$ cat src/rtl/gpu_pkg.sv
// Shared GPU pixel-path package: default geometry, arbiter states and
// the default-width pixel bundle.
package gpu_pkg;

   localparam int DEF_X_BITS   = 10;
   localparam int DEF_Y_BITS   = 9;
   localparam int DEF_CH_BITS  = 8;
   localparam int DEF_SCREEN_W = 640;
   localparam int DEF_SCREEN_H = 480;

   typedef enum logic {
      IDLE,
      LOCKED
   } arb_state_t;

   typedef struct packed {
      logic [DEF_X_BITS-1:0]  x;
      logic [DEF_Y_BITS-1:0]  y;
      logic [DEF_CH_BITS-1:0] r;
      logic [DEF_CH_BITS-1:0] g;
      logic [DEF_CH_BITS-1:0] b;
      logic                   last;
   } pixel_t;

endpackage

$ cat src/rtl/gpu_pixel_arbiter_if.sv
// Engine-side and memory-side pixel handshake bundle of the pixel
// arbiter; slave = arbiter, master = engines plus downstream.
interface gpu_pixel_arbiter_if
   import gpu_pkg::*;
#(
   parameter int NUM_SRC = 2,
   parameter int X_BITS  = DEF_X_BITS,
   parameter int Y_BITS  = DEF_Y_BITS,
   parameter int CH_BITS = DEF_CH_BITS
);

   logic [NUM_SRC-1:0]           src_valid_i;
   logic [NUM_SRC-1:0]           src_ready_o;
   logic [NUM_SRC-1:0]           src_last_i;
   logic [NUM_SRC*X_BITS-1:0]    src_x_i;
   logic [NUM_SRC*Y_BITS-1:0]    src_y_i;
   logic [NUM_SRC*3*CH_BITS-1:0] src_rgb_i;

   logic               pix_valid_o;
   logic               pix_ready_i;
   logic [X_BITS-1:0]  x_o;
   logic [Y_BITS-1:0]  y_o;
   logic [CH_BITS-1:0] r_o;
   logic [CH_BITS-1:0] g_o;
   logic [CH_BITS-1:0] b_o;
   logic               last_o;
   logic               busy_o;
   logic [15:0]        clip_cnt_o;

   modport slave (
      input  src_valid_i, src_last_i, src_x_i,
      input  src_y_i, src_rgb_i, pix_ready_i,
      output src_ready_o, pix_valid_o,
      output x_o, y_o, r_o, g_o, b_o,
      output last_o, busy_o, clip_cnt_o
   );

   modport master (
      output src_valid_i, src_last_i, src_x_i,
      output src_y_i, src_rgb_i, pix_ready_i,
      input  src_ready_o, pix_valid_o,
      input  x_o, y_o, r_o, g_o, b_o,
      input  last_o, busy_o, clip_cnt_o
   );

endinterface

$ cat src/rtl/gpu_pixel_fifo.sv
// First-word-fall-through pixel FIFO; data reads as zero while empty.
module gpu_pixel_fifo #(
   parameter int W     = 8,
   parameter int DEPTH = 8
) (
   input  logic                   clk,
   input  logic                   n_rst,
   input  logic                   push,
   input  logic [W-1:0]           din,
   input  logic                   pop,
   output logic [W-1:0]           dout,
   output logic                   full,
   output logic                   empty,
   output logic [$clog2(DEPTH):0] count
);

   localparam int AW = $clog2(DEPTH);

   logic [W-1:0]  mem [DEPTH];
   logic [AW-1:0] wptr;
   logic [AW-1:0] rptr;
   logic [AW:0]   cnt;
   logic          do_push;
   logic          do_pop;

   assign full    = cnt == (AW+1)'(DEPTH);
   assign empty   = cnt == '0;
   assign count   = cnt;
   assign do_push = push && !full;
   assign do_pop  = pop && !empty;
   assign dout    = empty ? '0 : mem[rptr];

   always_ff @(posedge clk) begin
      if (do_push) mem[wptr] <= din;
   end

   always_ff @(posedge clk or negedge n_rst) begin
      if (!n_rst) begin
         wptr <= '0;
         rptr <= '0;
         cnt  <= '0;
      end else begin
         if (do_push) wptr <= wptr + 1'b1;
         if (do_pop)  rptr <= rptr + 1'b1;
         unique case ({do_push, do_pop})
            2'b10:   cnt <= cnt + 1'b1;
            2'b01:   cnt <= cnt - 1'b1;
            default: cnt <= cnt;
         endcase
      end
   end

endmodule

$ cat src/rtl/gpu_pixel_arbiter.sv
// Round-robin, primitive-locked merge of NUM_SRC engine pixel streams
// into one FIFO-buffered stream. Define GPU_CLIP_EN to drop off-screen pixels.
module gpu_pixel_arbiter
   import gpu_pkg::*;
#(
   parameter int NUM_SRC  = 2,
   parameter int DEPTH    = 8,
   parameter int X_BITS   = DEF_X_BITS,
   parameter int Y_BITS   = DEF_Y_BITS,
   parameter int CH_BITS  = DEF_CH_BITS,
   parameter int SCREEN_W = DEF_SCREEN_W,
   parameter int SCREEN_H = DEF_SCREEN_H
) (
   input logic                clk,
   input logic                n_rst,
   gpu_pixel_arbiter_if.slave bus
);

   localparam int SW  = (NUM_SRC > 1) ? $clog2(NUM_SRC) : 1;
   localparam int RGB = 3 * CH_BITS;
   localparam int AW  = $clog2(DEPTH);

   if (NUM_SRC < 1 || DEPTH < 2 || (DEPTH & (DEPTH - 1)) != 0 ||
       SCREEN_W < 1 || SCREEN_H < 1) begin : g_bad_cfg
      $error("gpu_pixel_arbiter: illegal parameters");
   end

   typedef struct packed {
      logic [X_BITS-1:0]  x;
      logic [Y_BITS-1:0]  y;
      logic [CH_BITS-1:0] r;
      logic [CH_BITS-1:0] g;
      logic [CH_BITS-1:0] b;
      logic               last;
   } pix_t;

   arb_state_t    state;
   logic [SW-1:0] owner;
   logic [SW-1:0] rr_ptr;
   logic [SW-1:0] pick;
   logic          pick_ok;

   logic              o_valid;
   logic              o_last;
   logic [X_BITS-1:0] o_x;
   logic [Y_BITS-1:0] o_y;
   logic [RGB-1:0]    o_rgb;

   logic        full;
   logic        empty;
   logic [AW:0] count;
   logic        xfer;
   logic        clip;
   logic        push;
   logic        pop;
   pix_t        wr;
   pix_t        rd;

   assign o_valid = bus.src_valid_i[owner];
   assign o_last  = bus.src_last_i[owner];
   assign o_x     = bus.src_x_i[int'(owner)*X_BITS +: X_BITS];
   assign o_y     = bus.src_y_i[int'(owner)*Y_BITS +: Y_BITS];
   assign o_rgb   = bus.src_rgb_i[int'(owner)*RGB +: RGB];

   // First valid engine at or after rr_ptr, wrapping around.
   always_comb begin
      pick    = '0;
      pick_ok = 1'b0;
      for (int i = 0; i < NUM_SRC; i++) begin
         int j;
         j = int'(rr_ptr) + i;
         if (j >= NUM_SRC) j = j - NUM_SRC;
         if (!pick_ok && bus.src_valid_i[SW'(j)]) begin
            pick_ok = 1'b1;
            pick    = SW'(j);
         end
      end
   end

   always_comb begin
      bus.src_ready_o = '0;
      if (state == LOCKED && !full) bus.src_ready_o[owner] = 1'b1;
   end

   assign xfer = (state == LOCKED) && o_valid && !full;

   always_ff @(posedge clk or negedge n_rst) begin
      if (!n_rst) begin
         state  <= IDLE;
         owner  <= '0;
         rr_ptr <= '0;
      end else begin
         unique case (state)
            IDLE: begin
               if (pick_ok) begin
                  owner <= pick;
                  state <= LOCKED;
               end
            end
            LOCKED: begin
               if (xfer && o_last) begin
                  state  <= IDLE;
                  rr_ptr <= (owner == SW'(NUM_SRC - 1)) ? '0 : owner + 1'b1;
               end
            end
         endcase
      end
   end

`ifdef GPU_CLIP_EN
   logic [15:0] clip_cnt;

   assign clip = (int'(o_x) >= SCREEN_W) || (int'(o_y) >= SCREEN_H);

   always_ff @(posedge clk or negedge n_rst) begin
      if (!n_rst) begin
         clip_cnt <= '0;
      end else if (xfer && clip && clip_cnt != 16'hFFFF) begin
         clip_cnt <= clip_cnt + 1'b1;
      end
   end

   assign bus.clip_cnt_o = clip_cnt;
`else
   assign clip           = 1'b0;
   assign bus.clip_cnt_o = '0;
`endif

   assign push = xfer && !clip;
   assign pop  = !empty && bus.pix_ready_i;
   assign wr   = {o_x, o_y, o_rgb, o_last};

   gpu_pixel_fifo #(
      .W     ($bits(pix_t)),
      .DEPTH (DEPTH)
   ) u_fifo (
      .clk   (clk),
      .n_rst (n_rst),
      .push  (push),
      .din   (wr),
      .pop   (pop),
      .dout  (rd),
      .full  (full),
      .empty (empty),
      .count (count)
   );

   assign bus.pix_valid_o = !empty;
   assign bus.x_o         = rd.x;
   assign bus.y_o         = rd.y;
   assign bus.r_o         = rd.r;
   assign bus.g_o         = rd.g;
   assign bus.b_o         = rd.b;
   assign bus.last_o      = rd.last;
   assign bus.busy_o      = (state == LOCKED) || (count != '0);

endmodule

$ cat src/flat_wrapper.sv
// flat-port wrapper written by rule: the top's interface ports become plain ports
module gpu_pixel_arbiter_flat import gpu_pkg::*;
#(
   parameter int NUM_SRC  = 2,
   parameter int DEPTH    = 8,
   parameter int X_BITS   = DEF_X_BITS,
   parameter int Y_BITS   = DEF_Y_BITS,
   parameter int CH_BITS  = DEF_CH_BITS,
   parameter int SCREEN_W = DEF_SCREEN_W,
   parameter int SCREEN_H = DEF_SCREEN_H
)
  (clk, n_rst, bus_src_valid_i, bus_src_last_i, bus_src_x_i, bus_src_y_i, bus_src_rgb_i, bus_pix_ready_i, bus_src_ready_o, bus_pix_valid_o, bus_x_o, bus_y_o, bus_r_o, bus_g_o, bus_b_o, bus_last_o, bus_busy_o, bus_clip_cnt_o);
  gpu_pixel_arbiter_if #(.NUM_SRC(NUM_SRC), .X_BITS(X_BITS), .Y_BITS(Y_BITS), .CH_BITS(CH_BITS)) bus_i ();
  input logic clk;
  input logic n_rst;
  input wire logic [$bits(bus_i.src_valid_i)-1:0] bus_src_valid_i;
  input wire logic [$bits(bus_i.src_last_i)-1:0] bus_src_last_i;
  input wire logic [$bits(bus_i.src_x_i)-1:0] bus_src_x_i;
  input wire logic [$bits(bus_i.src_y_i)-1:0] bus_src_y_i;
  input wire logic [$bits(bus_i.src_rgb_i)-1:0] bus_src_rgb_i;
  input wire logic [$bits(bus_i.pix_ready_i)-1:0] bus_pix_ready_i;
  output wire logic [$bits(bus_i.src_ready_o)-1:0] bus_src_ready_o;
  output wire logic [$bits(bus_i.pix_valid_o)-1:0] bus_pix_valid_o;
  output wire logic [$bits(bus_i.x_o)-1:0] bus_x_o;
  output wire logic [$bits(bus_i.y_o)-1:0] bus_y_o;
  output wire logic [$bits(bus_i.r_o)-1:0] bus_r_o;
  output wire logic [$bits(bus_i.g_o)-1:0] bus_g_o;
  output wire logic [$bits(bus_i.b_o)-1:0] bus_b_o;
  output wire logic [$bits(bus_i.last_o)-1:0] bus_last_o;
  output wire logic [$bits(bus_i.busy_o)-1:0] bus_busy_o;
  output wire logic [$bits(bus_i.clip_cnt_o)-1:0] bus_clip_cnt_o;
  assign bus_i.src_valid_i = bus_src_valid_i;
  assign bus_i.src_last_i = bus_src_last_i;
  assign bus_i.src_x_i = bus_src_x_i;
  assign bus_i.src_y_i = bus_src_y_i;
  assign bus_i.src_rgb_i = bus_src_rgb_i;
  assign bus_i.pix_ready_i = bus_pix_ready_i;
  assign bus_src_ready_o = bus_i.src_ready_o;
  assign bus_pix_valid_o = bus_i.pix_valid_o;
  assign bus_x_o = bus_i.x_o;
  assign bus_y_o = bus_i.y_o;
  assign bus_r_o = bus_i.r_o;
  assign bus_g_o = bus_i.g_o;
  assign bus_b_o = bus_i.b_o;
  assign bus_last_o = bus_i.last_o;
  assign bus_busy_o = bus_i.busy_o;
  assign bus_clip_cnt_o = bus_i.clip_cnt_o;
  gpu_pixel_arbiter #(.NUM_SRC(NUM_SRC), .DEPTH(DEPTH), .X_BITS(X_BITS), .Y_BITS(Y_BITS), .CH_BITS(CH_BITS), .SCREEN_W(SCREEN_W), .SCREEN_H(SCREEN_H)) u_core (.clk(clk), .n_rst(n_rst), .bus(bus_i));
endmodule
$ cat config.mk
export PLATFORM = asap7
export DESIGN_NAME = gpu_pixel_arbiter_flat
export DESIGN_NICKNAME = d
export VERILOG_FILES = /design/src/rtl/gpu_pkg.sv /design/src/rtl/gpu_pixel_arbiter_if.sv /design/src/rtl/gpu_pixel_fifo.sv /design/src/rtl/gpu_pixel_arbiter.sv /design/src/flat_wrapper.sv
export SDC_FILE = /design/constraint.sdc
export NUM_CORES = 1
export LEC_CHECK = 0
export BUFFER_PORTS_ARGS = -buffer_cell BUFx4_ASAP7_75t_R
export CAP_MARGIN = 25
export CORE_MARGIN = 1
export CORE_UTILIZATION = 60
export CORNER = BC
export DETAILED_ROUTE_END_ITERATION = 10
export GPL_TIMING_DRIVEN = 0
export PLACE_DENSITY = 0.82
export SKIP_CTS_REPAIR_TIMING = 1
export SYNTH_ARGS = -nofsm -noshare
export SYNTH_HDL_FRONTEND = slang
export SYNTH_SLANG_ARGS = --single-unit
$ cat constraint.sdc
# times in ps, capacitances in fF
create_clock -name clk -period 280 [get_ports clk]
set_input_delay 14 -clock clk [delete_from_list [all_inputs] [get_ports clk]]
set_output_delay 14 -clock clk [all_outputs]
set_load 0.5 [all_outputs]
---- Word level (Yosys, flattened, before mapping) ----
Memories as Yosys holds them, arrays and structs flattened.
Index checks and enable logic that the tools add are counted.
operators by class
  add/subtract/negate cells ............... 8
  multipliers ............................. 3
  magnitude comparators ................... 6
  equality and inequality tests ........... 3
  shift-type cells ........................ 3
  mux-type cells .......................... 25
  bitwise operators ....................... 1
  reduce and logical (&&, ||, !) cells .... 18
operators with widths
  operator                                                            count
  variable part select 48 x 32 -> 24 bit                              1
  two-way mux 44 bit                                                  1
  variable part select 18 x 32 -> 9 bit                               1
  variable part select 20 x 32 -> 10 bit                              1
  two-way mux 1 bit                                                   20
  logical AND 1 bit                                                   9
  one-hot mux 4 bit (2 select lines)                                  1
  adder 3 x 1 -> 3 bit (second input constant)                        2
  less-than comparator 1 x 3 -> 1 bit (second input constant)         2
  multiplier 1 x 4 -> 5 bit (second input constant)                   1
  adder 4 x 1 -> 4 bit (second input constant)                        1
  equality test 4 bit (second input constant)                         1
  zero test 4 bit                                                     1
  multiplier 1 x 3 -> 4 bit (second input constant)                   1
  AND reduction 2 bit                                                 2
  nonzero test 4 bit                                                  1
  subtractor 4 x 1 -> 4 bit (second input constant)                   1
  zero test 1 bit                                                     3
  multiplier 1 x 2 -> 3 bit (second input constant)                   1
  adder 1 x 1 -> 2 bit (second input constant)                        1
  equality test 2 x 1 -> 1 bit (second input constant)                1
  equality test 2 bit (second input constant)                         1
  greater-or-equal comparator 1 x 2 -> 1 bit (second input constant)  1
  greater-or-equal comparator 2 bit (second input constant)           1
  10 further kinds                                                    11
word-level totals
  bits in registers ....................... 13
  bits in writable memories ............... 352
  input bits .............................. 93
  output and inout port bits .............. 64
  memories kept ........................... 1
memory list
  memory             words  width  rd ports  clocked after Yosys merged registers in  write ports  line                  text
  u_core.u_fifo.mem  8      44     1         0                                        1            gpu_pixel_fifo.sv:19  logic [W-1:0] mem [DEPTH];

---- Longest topological paths before layout ----
Gate-level depths: netlist of the first run.
  depth after elaboration ................. 11
  gate-level depth with buffers ........... 9
  depth with buffers taken out ............ 8

---- Hierarchy ----
A second synthesis of the first run with hierarchy kept.
unflattened totals
  cells, all modules ...................... 2029
  area total of the unflattened synthesis .. 254.450 um^2
modules (own cells, without submodules)
  module             times used  cells each  area each (um^2)
  gpu_pixel_fifo     1           1884        241.343
  gpu_pixel_arbiter  1           145         13.107

---- Worst setup path after synthesis of the first run ----
Ideal clock, no wire load.
  path kind ............................... reg-to-reg
  from .................................... reg u_core.u_fifo.cnt[0] (netlist: u_core.u_fifo.count[0])
  to ...................................... reg u_core.u_fifo.cnt[2] (netlist: u_core.u_fifo.count[2])
  arrival ................................. 213.3 ps
  slack ................................... 52.0 ps
  stages on the path, launching flop included .. 10
  clock period less this slack ............ 228.0 ps
  cell sequence ........................... DFFASRHQNx1 > AND3x1 > AO21x2 > BUFx6f > OAI21x1 > INVx1 > FAx1 > OR4x1 > OA21x2 > XOR2x2
on the way
  longest elaborated chain between the ends .. 6
  elaborated cells between the ends (all ways) .. 14
  those cells by class .................... 2 x add/sub; 3 x eq/ne; 1 x mux; 8 x reduce/logical
ends and longest elaborated chain
  element                                                                   line                                               text
  start, declared                                                           gpu_pixel_fifo.sv:22                               logic [AW:0] cnt;
  start signal, assigned                                                    gpu_pixel_fifo.sv:46                               2'b10: cnt <= cnt + 1'b1;
  start signal, assigned                                                    gpu_pixel_fifo.sv:47                               2'b01: cnt <= cnt - 1'b1;
  start signal, assigned                                                    gpu_pixel_fifo.sv:48                               default: cnt <= cnt;
  equality test 4 bit or zero test 4 bit (tied branches)                    gpu_pixel_fifo.sv:26, gpu_pixel_fifo.sv:27
  zero test 1 bit (on tied branches)                                        --
  logical AND 1 bit (on tied branches)                                      gpu_pixel_arbiter.sv:85, gpu_pixel_arbiter.sv:130
  logical AND 1 bit (on tied branches)                                      gpu_pixel_fifo.sv:29, gpu_pixel_fifo.sv:30
  equality test 2 x 1 -> 1 bit or equality test 2 bit (tied branches)       gpu_pixel_fifo.sv:45                               unique case ({do_push, do_pop})
  one-hot mux 4 bit (2 select lines) or nonzero test 2 bit (tied branches)  --
Parallel ways exist; a longest one is shown, timed or not.
A chain may end at the register's enable or synchronous reset.

---- Final worst setup path of the first run ----
  from .................................... reg u_core.u_fifo.rptr[0]
  to ...................................... out bus_g_o[4]
on the way
  longest elaborated chain between the ends .. 2
ends and longest elaborated chain
  element                   line                  text
  start, declared           gpu_pixel_fifo.sv:21  logic [AW-1:0] rptr;
  start signal, assigned    gpu_pixel_fifo.sv:44  if (do_pop) rptr <= rptr + 1'b1;
  memory read (8 x 44 bit)  --
  two-way mux 44 bit        gpu_pixel_fifo.sv:31  assign dout = empty ? '0 : mem[rptr];
  end, declared             flat_wrapper.sv:27    output wire logic [$bits(bus_i.g_o)-1:0] bus_g_o;
Every way passes these cells.

==> results of run 1 <==
## final cells by class
class,instances,share of cell area [%]
clock inverters,3,0.06069
inverters,190,2.684
well taps,152,1.419
repair buffers,370,10.47
flip-flops and latches,365,34.44
tie cells,29,0.4061
clock buffers,66,3.104
plain buffers,181,6.311
multi-input cells,1326,41.11
## cells in the mapped netlist
master / instances
NAND2x1: 534
OA21x2: 354
DFFHQNx1: 352
INVx1: 189
OA211x2: 176
BUFx2: 130
OR3x1: 91
AND3x1: 47
AND2x2: 46
AO21x1: 44
BUFx3: 30
BUFx6f: 13
DFFASRHQNx1: 13
XNOR2x2: 7
OR5x1: 6
BUFx4f: 5
NOR2x1: 4
OR4x1: 4
AOI21x1: 3
BUFx12f: 3
OAI21x1: 2
OR2x2: 2
AND4x1: 1
AO21x2: 1
AO32x1: 1
AOI22x1: 1
FAx1: 1
INVx2: 1
TIEHIx1: 1
TIELOx1: 1
XOR2x2: 1
## layer usage
metal | GRT usage [%] | vias up | part of all wire [%]
M2 | 32.42 | 10790 | 33
M6 | 0 | 0 | 0.030
M7 | 0 | - | 0
M4 | 3.596 | 180 | 13
M3 | 30.08 | 1489 | 51
M5 | 2.335 | 2 | 2.9
M1 | - | 7621 | -
## kinds of logic (layout without fill, tap and decap cells)
logic type / after synthesis / in the layout / share of synthesized area, %
compound gates: 582 / 582 / 23.74
simple gates: 735 / 735 / 24.94
flops: 365 / 365 / 41.56
fa+ha+maj: 1 / 1 / 0.07886
buf+inv: 371 / 810 / 9.153
xor+xnor: 8 / 8 / 0.4957
other cells: 2 / 29 / 0.03380
## flip-flops by register name, indices dropped and copies added (netlist names)
signal,flops
u_core.u_fifo.count,4
u_core.state,1
u_core.u_fifo.rptr,3
u_core.u_fifo.mem,352
u_core.rr_ptr,1
u_core.u_fifo.wptr,3
u_core.owner,1
## worst paths after layout
check | end | slack, ps | depth (start not counted)
worst max register to register | u_core.u_fifo.mem[3][35] | 15 | 9
worst min-delay path | u_core.u_fifo.mem[7][39] | 3 | 5
worst max-delay path | bus_g_o[4] | -10 | 8
worst min register to register | u_core.u_fifo.mem[7][38] | 45 | 2
min in group asynchronous | u_core.u_fifo.wptr[2] | 14 | 7
max in group asynchronous | u_core.u_fifo.count[1] | 252 | 7
## metrics by stage
step	hold WS, ps	power (mW)
6_report	3.189	12.90
5_1_grt	-0.1196	13.25
4_1_cts	-65.61	12.11
3_5_place_dp	23.89	10.59
3_3_place_gp	23.89	10.53
2_1_floorplan	-2.904	9.337
## power by group through the flow
stage | registers (mW) | clock network, mW | logic [mW]
4_1_cts | 4.31 | 1.55 | 6.25
2_1_floorplan | 4.31 | 0 | 5.02
5_1_grt | 4.38 | 1.62 | 7.26
6_report | 4.33 | 1.56 | 7.02
3_3_place_gp | 4.36 | 0 | 6.17
3_5_place_dp | 4.37 | 0 | 6.22
## worst register-to-register path, delay by kind of cell (launching register included)
family	cells	stage delay [ps]
AOI/OAI and AO/OA	2	43
and+or+nand+nor	1	36
buffers and inverters	6	132
DFF	1	48
## cells in the final DEF (no fill, tap or decap), drive strengths merged, types with 6 or more instances in the layout
master     instances
AND2              46
AND3              47
AO21              45
BUF              617
DFFASRHQN         13
DFFHQN           352
INV              193
NAND2            534
OA21             354
OA211            176
OR3               91
OR5                6
TIEHI             13
TIELO             16
XNOR2              7
==> impl_results.md, run 1 <==
- Crit Path Class: reg2out
- Max-Cap Viols: 0
- FF/Latch Area: 107.6 µm²
- Final #Nets: 2600
- Psw: 4.387 mW
- Int Power: 8.516 mW
- Final core occ: 73.40%
- Top post-synthesis cells by area: DFFHQNx1 40%, NAND2x1 18%, OA21x2 14%
- Boundary Pins: 157
- WP data arrival: 276 ps
- Vias in the first global route: 17030
- Min cycle time layout: 290.4 ps
- Leak: 209.2 nW
- M4 WL: 848 µm
- Slowest cell on crit path: DFFASRHQNx1
- Fin cells: 2682
- Clk pin slew, worst setup/hold paths: 12 ps
- Slew Limit Fails: 0
- Clk Latency, worst-skew pair: 78 ps
- RePlAce Congestion: 0.6015
- Worst hold path class: in2reg
- Power per Cell Area: 41310 nW/µm²
- Fmax: 3443 MHz
- Hpwl dp: 4.299 mm
- Net Sw Frac: 34.00%
- Port Buf Inserts: 140
- Footprint of the multi-input gates: 128.4 µm²
- Cell row count: 76
- Antenna Nets Post-Route: 0
- N_diodes: 0
- Root Buffer: BUFx4
- Remaining DRCs: 0
- Failing checks: setup timing
- Largest net degree at the start of global routing: 14
- Synth warnings: 1
- Post-synth top area cell: DFFHQNx1
- Die X: 22.77 µm
- Comb pwr share: 54.4%
- Cell family with most CP delay: buffers and inverters
- Skew final: 5.779 ps
- Drt total wl: 6.588 mm
- Num Clock Sinks: 365
- Worst hold start: bus_src_x_i[5]
- Sequential Power Share: 33.5%
- Netlist cell types: 31
- First-pass GRT wire length: 9.174 mm
- Vias: 20080
- Initial DRC count: 375
- Tcrit/Tclk final: 103.7%
- Worst reg2reg path startpoint: u_core.owner
- Core box area: 425.5 µm²
- Drt first pass iters: 4
- Final setup fails: 43
- Vias/cell: 7.487
- Die height: 22.77 µm
- Synthesized flop and latch total: 365
- Finished Cell Area: 312.3 µm²
- Clock buffer depth: 3
- RSZ-0062 raised after global routing: true
- CTS buffer count: 43
- Crit-path most repeated cell: BUFx6f
- Setup crit start: u_core.u_fifo.rptr[0]
- Die ar.: 518.5 µm²
- M3 Wirelength: 3.344 mm
- Crit end category: primary output
- Top-area cell type share of the netlist area: 39.66%
- Cell area after synthesis: 258.8 µm²
- Placed Area: 278.7 µm²
- TNS Setup: -283.6 ps
- M2 WL: 2.204 mm
- WL per Instance: 2.456 µm
- CTS tree: done
- Cell Chain, Critical Path: BUFx6f > BUFx12f > BUFx6f > NAND2x1 > OA211x2 > OR3x1 > AND3x1 > BUFx4
- Seq/Total Area, Yosys: 41.56%
- Mapped Avg Cell Area: 0.1254 µm²
- Share of cells above drive strength 1: 48.50%
- Cells after Synth: 2064
- CP Max Fanout: 10
- Worst slew pin tran: 56.22 ps
- H-tree Lvls: 2
- CP peak stage delay: 45 ps
- Hold Vio Cnt, Final: 0
- Filler Cell Count: 2066
- CP Data Required Time: 266 ps
- Slew Limit Headroom: 82.43%
- Startpoint types: flip-flop
- Status: complete, but fails checks
- Starting density of the core: 60.83%
- Clk pwr share: 12.1%
- Dpl ws: 24.79 ps
- Total grt overflow: 0
- Peak VDD IR: 12520 µV
- Placed insts: 2383
- GRT Total Usage: 14.12%
- Final Worst Setup Slack: -10.42 ps
- P&R area growth vs syn: 20.67%
- Bufs and invs on worst path: 4
No activity file was read; power rests on OpenSTA's default activity.
==> run 2: changes to the inputs <==
Settings changed: REMOVE_ABC_BUFFERS set to 1.
==> impl_results.md, run 2 (synthesis results as in run 1) <==
- Core box area: 425.5 µm²
- CP Data Required Time: 266 ps
- Peak VDD IR: 13540 µV
- Clk pin slew, worst setup/hold paths: 13 ps
- Most common cell after layout, fill and taps aside: NAND2x1
- Most frequent cells in the layout: 499 x NAND2x1, 354 x OA21x2, 352 x DFFHQNx1, 205 x BUFx2, 186 x INVx1
- Int Power: 8.899 mW
- Root Buffer: BUFx4
- Placed Area: 276.3 µm²
- Skew final: 6.073 ps
- Slowest cell on crit path: DFFASRHQNx1
- Largest net degree at the start of global routing: 49
- Max-Cap Viols: 0
- Starting density of the core: 60.83%
- Final setup fails: 101
- Num Clock Sinks: 365
- GRT Total Usage: 11.20%
- Psw: 4.482 mW
- Slew Limit Fails: 0
- First-pass GRT wire length: 7.657 mm
- WL per Instance: 2.450 µm
- Failing checks: setup timing
- CTS buffer count: 42
- RePlAce Congestion: 0.5296
- GRT M2 Usage: 25.87%
- Port Buf Inserts: 140
- Startpoint types: flip-flop
- Hold Vio Cnt, Final: 0
- Final #Nets: 2586
- Clk Latency, worst-skew pair: 77 ps
- Global route hottest layer: M2
- Worst hold path class: in2reg
- Pwr Total: 13.38 mW
- Min cycle time layout: 330.9 ps
- Drt first pass iters: 4
- FF/Latch Area: 107.6 µm²
- Crit-path most repeated cell: BUFx12f
- GRT M3 Usage: 23.63%
- H-tree Lvls: 2
- Status: complete, but fails checks
- P&R area growth vs syn: 24.52%
- Vias in the first global route: 16130
- Finished Cell Area: 322.3 µm²
- Cell Chain, Critical Path: BUFx12 > BUFx12f > BUFx12f > BUFx12f > BUFx12f > BUFx12f > BUFx12f > NAND2x2 > OA211x2 > OR3x1 > AND3x1 > BUFx4f
- Share of cells above drive strength 1: 49.17%
- Cell family with most CP delay: buffers and inverters
- Bufs and invs on worst path: 8
- CP peak stage delay: 50 ps
- Crit Path Class: reg2out
- Net Sw Frac: 33.50%
- Initial DRC count: 391
- Hpwl dp: 3.134 mm
- Clock buffer depth: 3
- CP Max Fanout: 7
- Antenna Nets Post-Route: 0
- Die X: 22.77 µm
- Max reg flops: 352
- Comb pwr share: 55.6%
- Crit end category: primary output
- RSZ-0062 raised after global routing: true
- Tcrit/Tclk final: 118.2%
- Dpl ws: -175.3 ps
- WP data arrival: 317 ps
- Die ar.: 518.5 µm²
- Worst slew pin tran: 164.9 ps
- Clk pwr share: 11.7%
- Leak: 227.1 nW
- Remaining DRCs: 0
- Die height: 22.77 µm
- Footprint of the multi-input gates: 130.5 µm²
- Vias: 20190
- Final Worst Setup Slack: -50.88 ps
- Sequential Power Share: 32.7%
- Cell row count: 76
- M4 usage in global routing: 2.650%
- CTS tree: done
- Drt total wl: 6.547 mm
- Vias/cell: 7.557
- Slew Limit Headroom: 48.48%
- R2r setup slk: -38 ps
- Register name with the most flops: u_core.u_fifo.mem
- Fmax: 3022 MHz
- Filler Cell Count: 1827
- Boundary Pins: 157
- Power per Cell Area: 41520 nW/µm²
- Total grt overflow: 0
- N_diodes: 0
run 2: cell count changes in the layout (fill, tap and decap cells not counted), moves of 4 or more:
| cell | before | now |
|---|---|---|
| BUFx6f | 25 | 21 |
| BUFx12 | 0 | 6 |
| BUFx12f | 25 | 29 |
| OR5x2 | 0 | 7 |
| BUFx16f | 0 | 18 |
| BUFx4f | 44 | 24 |
| NAND2x2 | 15 | 35 |
| BUFx10 | 0 | 4 |
| BUFx3 | 44 | 89 |
| NAND2x1 | 519 | 499 |
| BUFx4 | 125 | 142 |
| BUFx2 | 314 | 205 |
| BUFx8 | 39 | 58 |
run 2: tightest hold or removal path: cells and delay by family:
family          cells  cell delay, ps
simple gates        1              13
compound gates      2              30
buf+inv             2              34
run 2: layout make-up:
class	instances	area share [%]
clock inverters	1	0.03167
well taps	152	1.375
repair inverters	5	0.1629
repair buffers	526	18.32
flip-flops and latches	365	33.38
tie cells	29	0.3936
clock buffers	71	3.076
inverters	190	2.768
multi-input cells	1333	40.50
run 2: power by group through the flow:
stage	Combinational (mW)	Clock, mW	Sequential (mW)
floorplan	4.50	0	4.49
global placement	5.21	0	4.56
detailed placement	6.17	0	4.42
CTS	6.20	1.55	4.36
global route	7.69	1.62	4.42
finish	7.44	1.56	4.38
run 2: routing by layer:
metal	wire, µm	part of all wire (%)	vias to the layer above
M7	0	0	-
M6	0	0	0
M5	171	2.6	0
M4	945	14	181
M3	3318	51	1572
M2	2111	32	10820
M1	-	-	7624
run 2: path summary, 6_finish.rpt:
| check | start | to | cells past startpoint |
|---|---|---|---|
| min in group asynchronous | n_rst | u_core.u_fifo.count[2] | 7 |
| worst max-delay path | u_core.u_fifo.rptr[0] | bus_x_o[9] | 12 |
| worst min register to register | u_core.u_fifo.mem[5][16] | u_core.u_fifo.mem[5][16] | 2 |
| worst max register to register | u_core.owner | u_core.u_fifo.mem[1][37] | 10 |
| worst min-delay path | bus_src_rgb_i[4] | u_core.u_fifo.mem[0][5] | 5 |
| max in group asynchronous | n_rst | u_core.owner | 8 |
run 2: per-stage QoR:
step	utilization, %	setup TNS [ps]	hold slack [ps]	std cells
final	75.75	-2236	2.472	2672
after global routing	75.75	-3101	-0.6773	2672
after CTS	67.28	-50257	-63.67	2322
after detailed placement	64.93	-47107	23.49	2250
after global placement	61.90	-194497	23.78	2202
after floorplan	-	-123767	-2.904	1910
==> run 3: changes to the inputs <==
Settings changed: CORE_UTILIZATION 60 to 55, PLACE_DENSITY 0.82 to 0.76.
==> impl_results.md, run 3 (synthesis results as in run 1) <==
- Drt first pass iters: 4
- H-tree Lvls: 1
- Final core occ: 65.62%
- Final Worst Setup Slack: -52.36 ps
- Dpl ws: -168.2 ps
- Fmax: 3009 MHz
- Root Buffer: BUFx8
- RSZ-0062 raised after global routing: true
- Failing checks: setup timing
- WP data arrival: 318 ps
- Worst slew pin tran: 124.9 ps
- Status: complete, but fails checks
- Core box area: 467.7 µm²
- Share of cells above drive strength 1: 44.06%
- Port Buf Inserts: 140
- WL per Instance: 2.332 µm
- Power per Cell Area: 42290 nW/µm²
- CTS buffer count: 19
- Die height: 23.69 µm
- Final setup fails: 41
- GRT Total Usage: 10.32%
- Cell row count: 80
- P&R area growth vs syn: 18.58%
- Leak: 214.3 nW
- Clock buffer depth: 3
- Placed insts: 2259
- Most frequent cells in the layout: 519 x NAND2x1, 354 x OA21x2, 352 x DFFHQNx1, 185 x INVx1, 176 x OA211x2
- Final #Nets: 2405
- Slew Limit Fails: 0
- Slew Limit Headroom: 60.97%
- Tcrit/Tclk final: 118.7%
- Worst hold path class: in2reg
- Startpoint types: flip-flop
- Starting density of the core: 55.34%
- Initial DRC count: 365
- Most common cell after layout, fill and taps aside: NAND2x1
- Max-Cap Viols: 0
- Clk pin slew, worst setup/hold paths: 22 ps
- Min cycle time layout: 332.4 ps
- Largest net degree at the start of global routing: 47
- Vias: 18890
- Die X: 23.69 µm
- CP Data Required Time: 266 ps
- Max reg flops: 352
- Boundary Pins: 157
- Clk Latency, worst-skew pair: 70 ps
- Vias/cell: 7.603
- Fin cells: 2484
- Remaining DRCs: 0
- Register name with the most flops: u_core.u_fifo.mem
- Antenna Nets Post-Route: 0
- Peak VDD IR: 18400 µV
- Skew final: 8.801 ps
- CTS tree: done
- Worst hold margin: 1.651 ps
- Total grt overflow: 0
- Vias in the first global route: 15920
- Crit Path Class: reg2out
- N_diodes: 0
- RePlAce Congestion: 0.5207
- CP Max Fanout: 6
- First-pass GRT wire length: 7.763 mm
- Hold Vio Cnt, Final: 0
- TNS Setup: -1310 ps
- Drt total wl: 5.792 mm
- Hpwl dp: 3.150 mm
- Num Clock Sinks: 365
- Crit end category: primary output
- Die ar.: 561.4 µm²
==> run 3: worst max-delay path, cell delays in order (launching register included) <==
cell and delay, ps:
DFFASRHQNx1 55, BUFx12 26, BUFx12f 13, BUFx12f 13
BUFx12f 13, BUFx12f 13, BUFx6f 14, BUFx3 13
NAND2x1 5, OA211x2 27, OR3x1 22, AND3x1 13
BUFx4 17
==> run 3: path summary, 6_finish.rpt <==
check	slack [ps]	startpoint	cells past startpoint	endpoint
max	-52	u_core.u_fifo.rptr[0]	12	bus_x_o[9]
min	2	bus_src_rgb_i[39]	4	u_core.u_fifo.mem[7][16]
max in group asynchronous	255	n_rst	6	u_core.u_fifo.wptr[1]
min in group asynchronous	9	n_rst	6	u_core.u_fifo.count[0]
max reg2reg	-0.5	u_core.owner	12	u_core.u_fifo.mem[1][14]
min reg2reg	45	u_core.u_fifo.mem[1][32]	2	u_core.u_fifo.mem[1][32]
==> run 3: cell type report <==
| class | instances | area, µm² |
|---|---|---|
| timing repair buffer | 372 | 46.20 |
| timing repair inverter | 2 | 0.2333 |
| multi-input combinational | 1332 | 129.2 |
| inverter | 190 | 8.733 |
| tie | 29 | 1.268 |
| clock inverter | 7 | 0.9623 |
| fill | 2231 | 160.8 |
| clock buffer | 27 | 8.106 |
| tap | 160 | 4.666 |
| sequential | 365 | 107.6 |
==> run 3: per-stage QoR <==
| step | area (µm²) | total power, mW |
|---|---|---|
| floorplan | 244.7 | 8.990 |
| global placement | 263.6 | 9.798 |
| detailed placement | 276.6 | 10.61 |
| CTS | 285.7 | 12.15 |
| global route | 306.9 | 13.35 |
| finish | 306.9 | 12.98 |
==> run 3: power breakdown <==
group	switching, mW	leakage [nW]	internal (mW)
combinational	2.87	155	4.19
sequential	0.728	51.0	3.61
clock	0.727	8.75	0.849
total	4.33	214	8.65
==> run 3: routing by layer <==
metal  vias up  global-route usage [%]  routed length (µm)
M1        7243                       -                   -
M6           0                       0                   0
M3        1163                   21.65                2910
M7           -                       0                   0
M4         138                   1.737                 607
M2       10340                   25.19                2134
M5           0                   1.451                 140
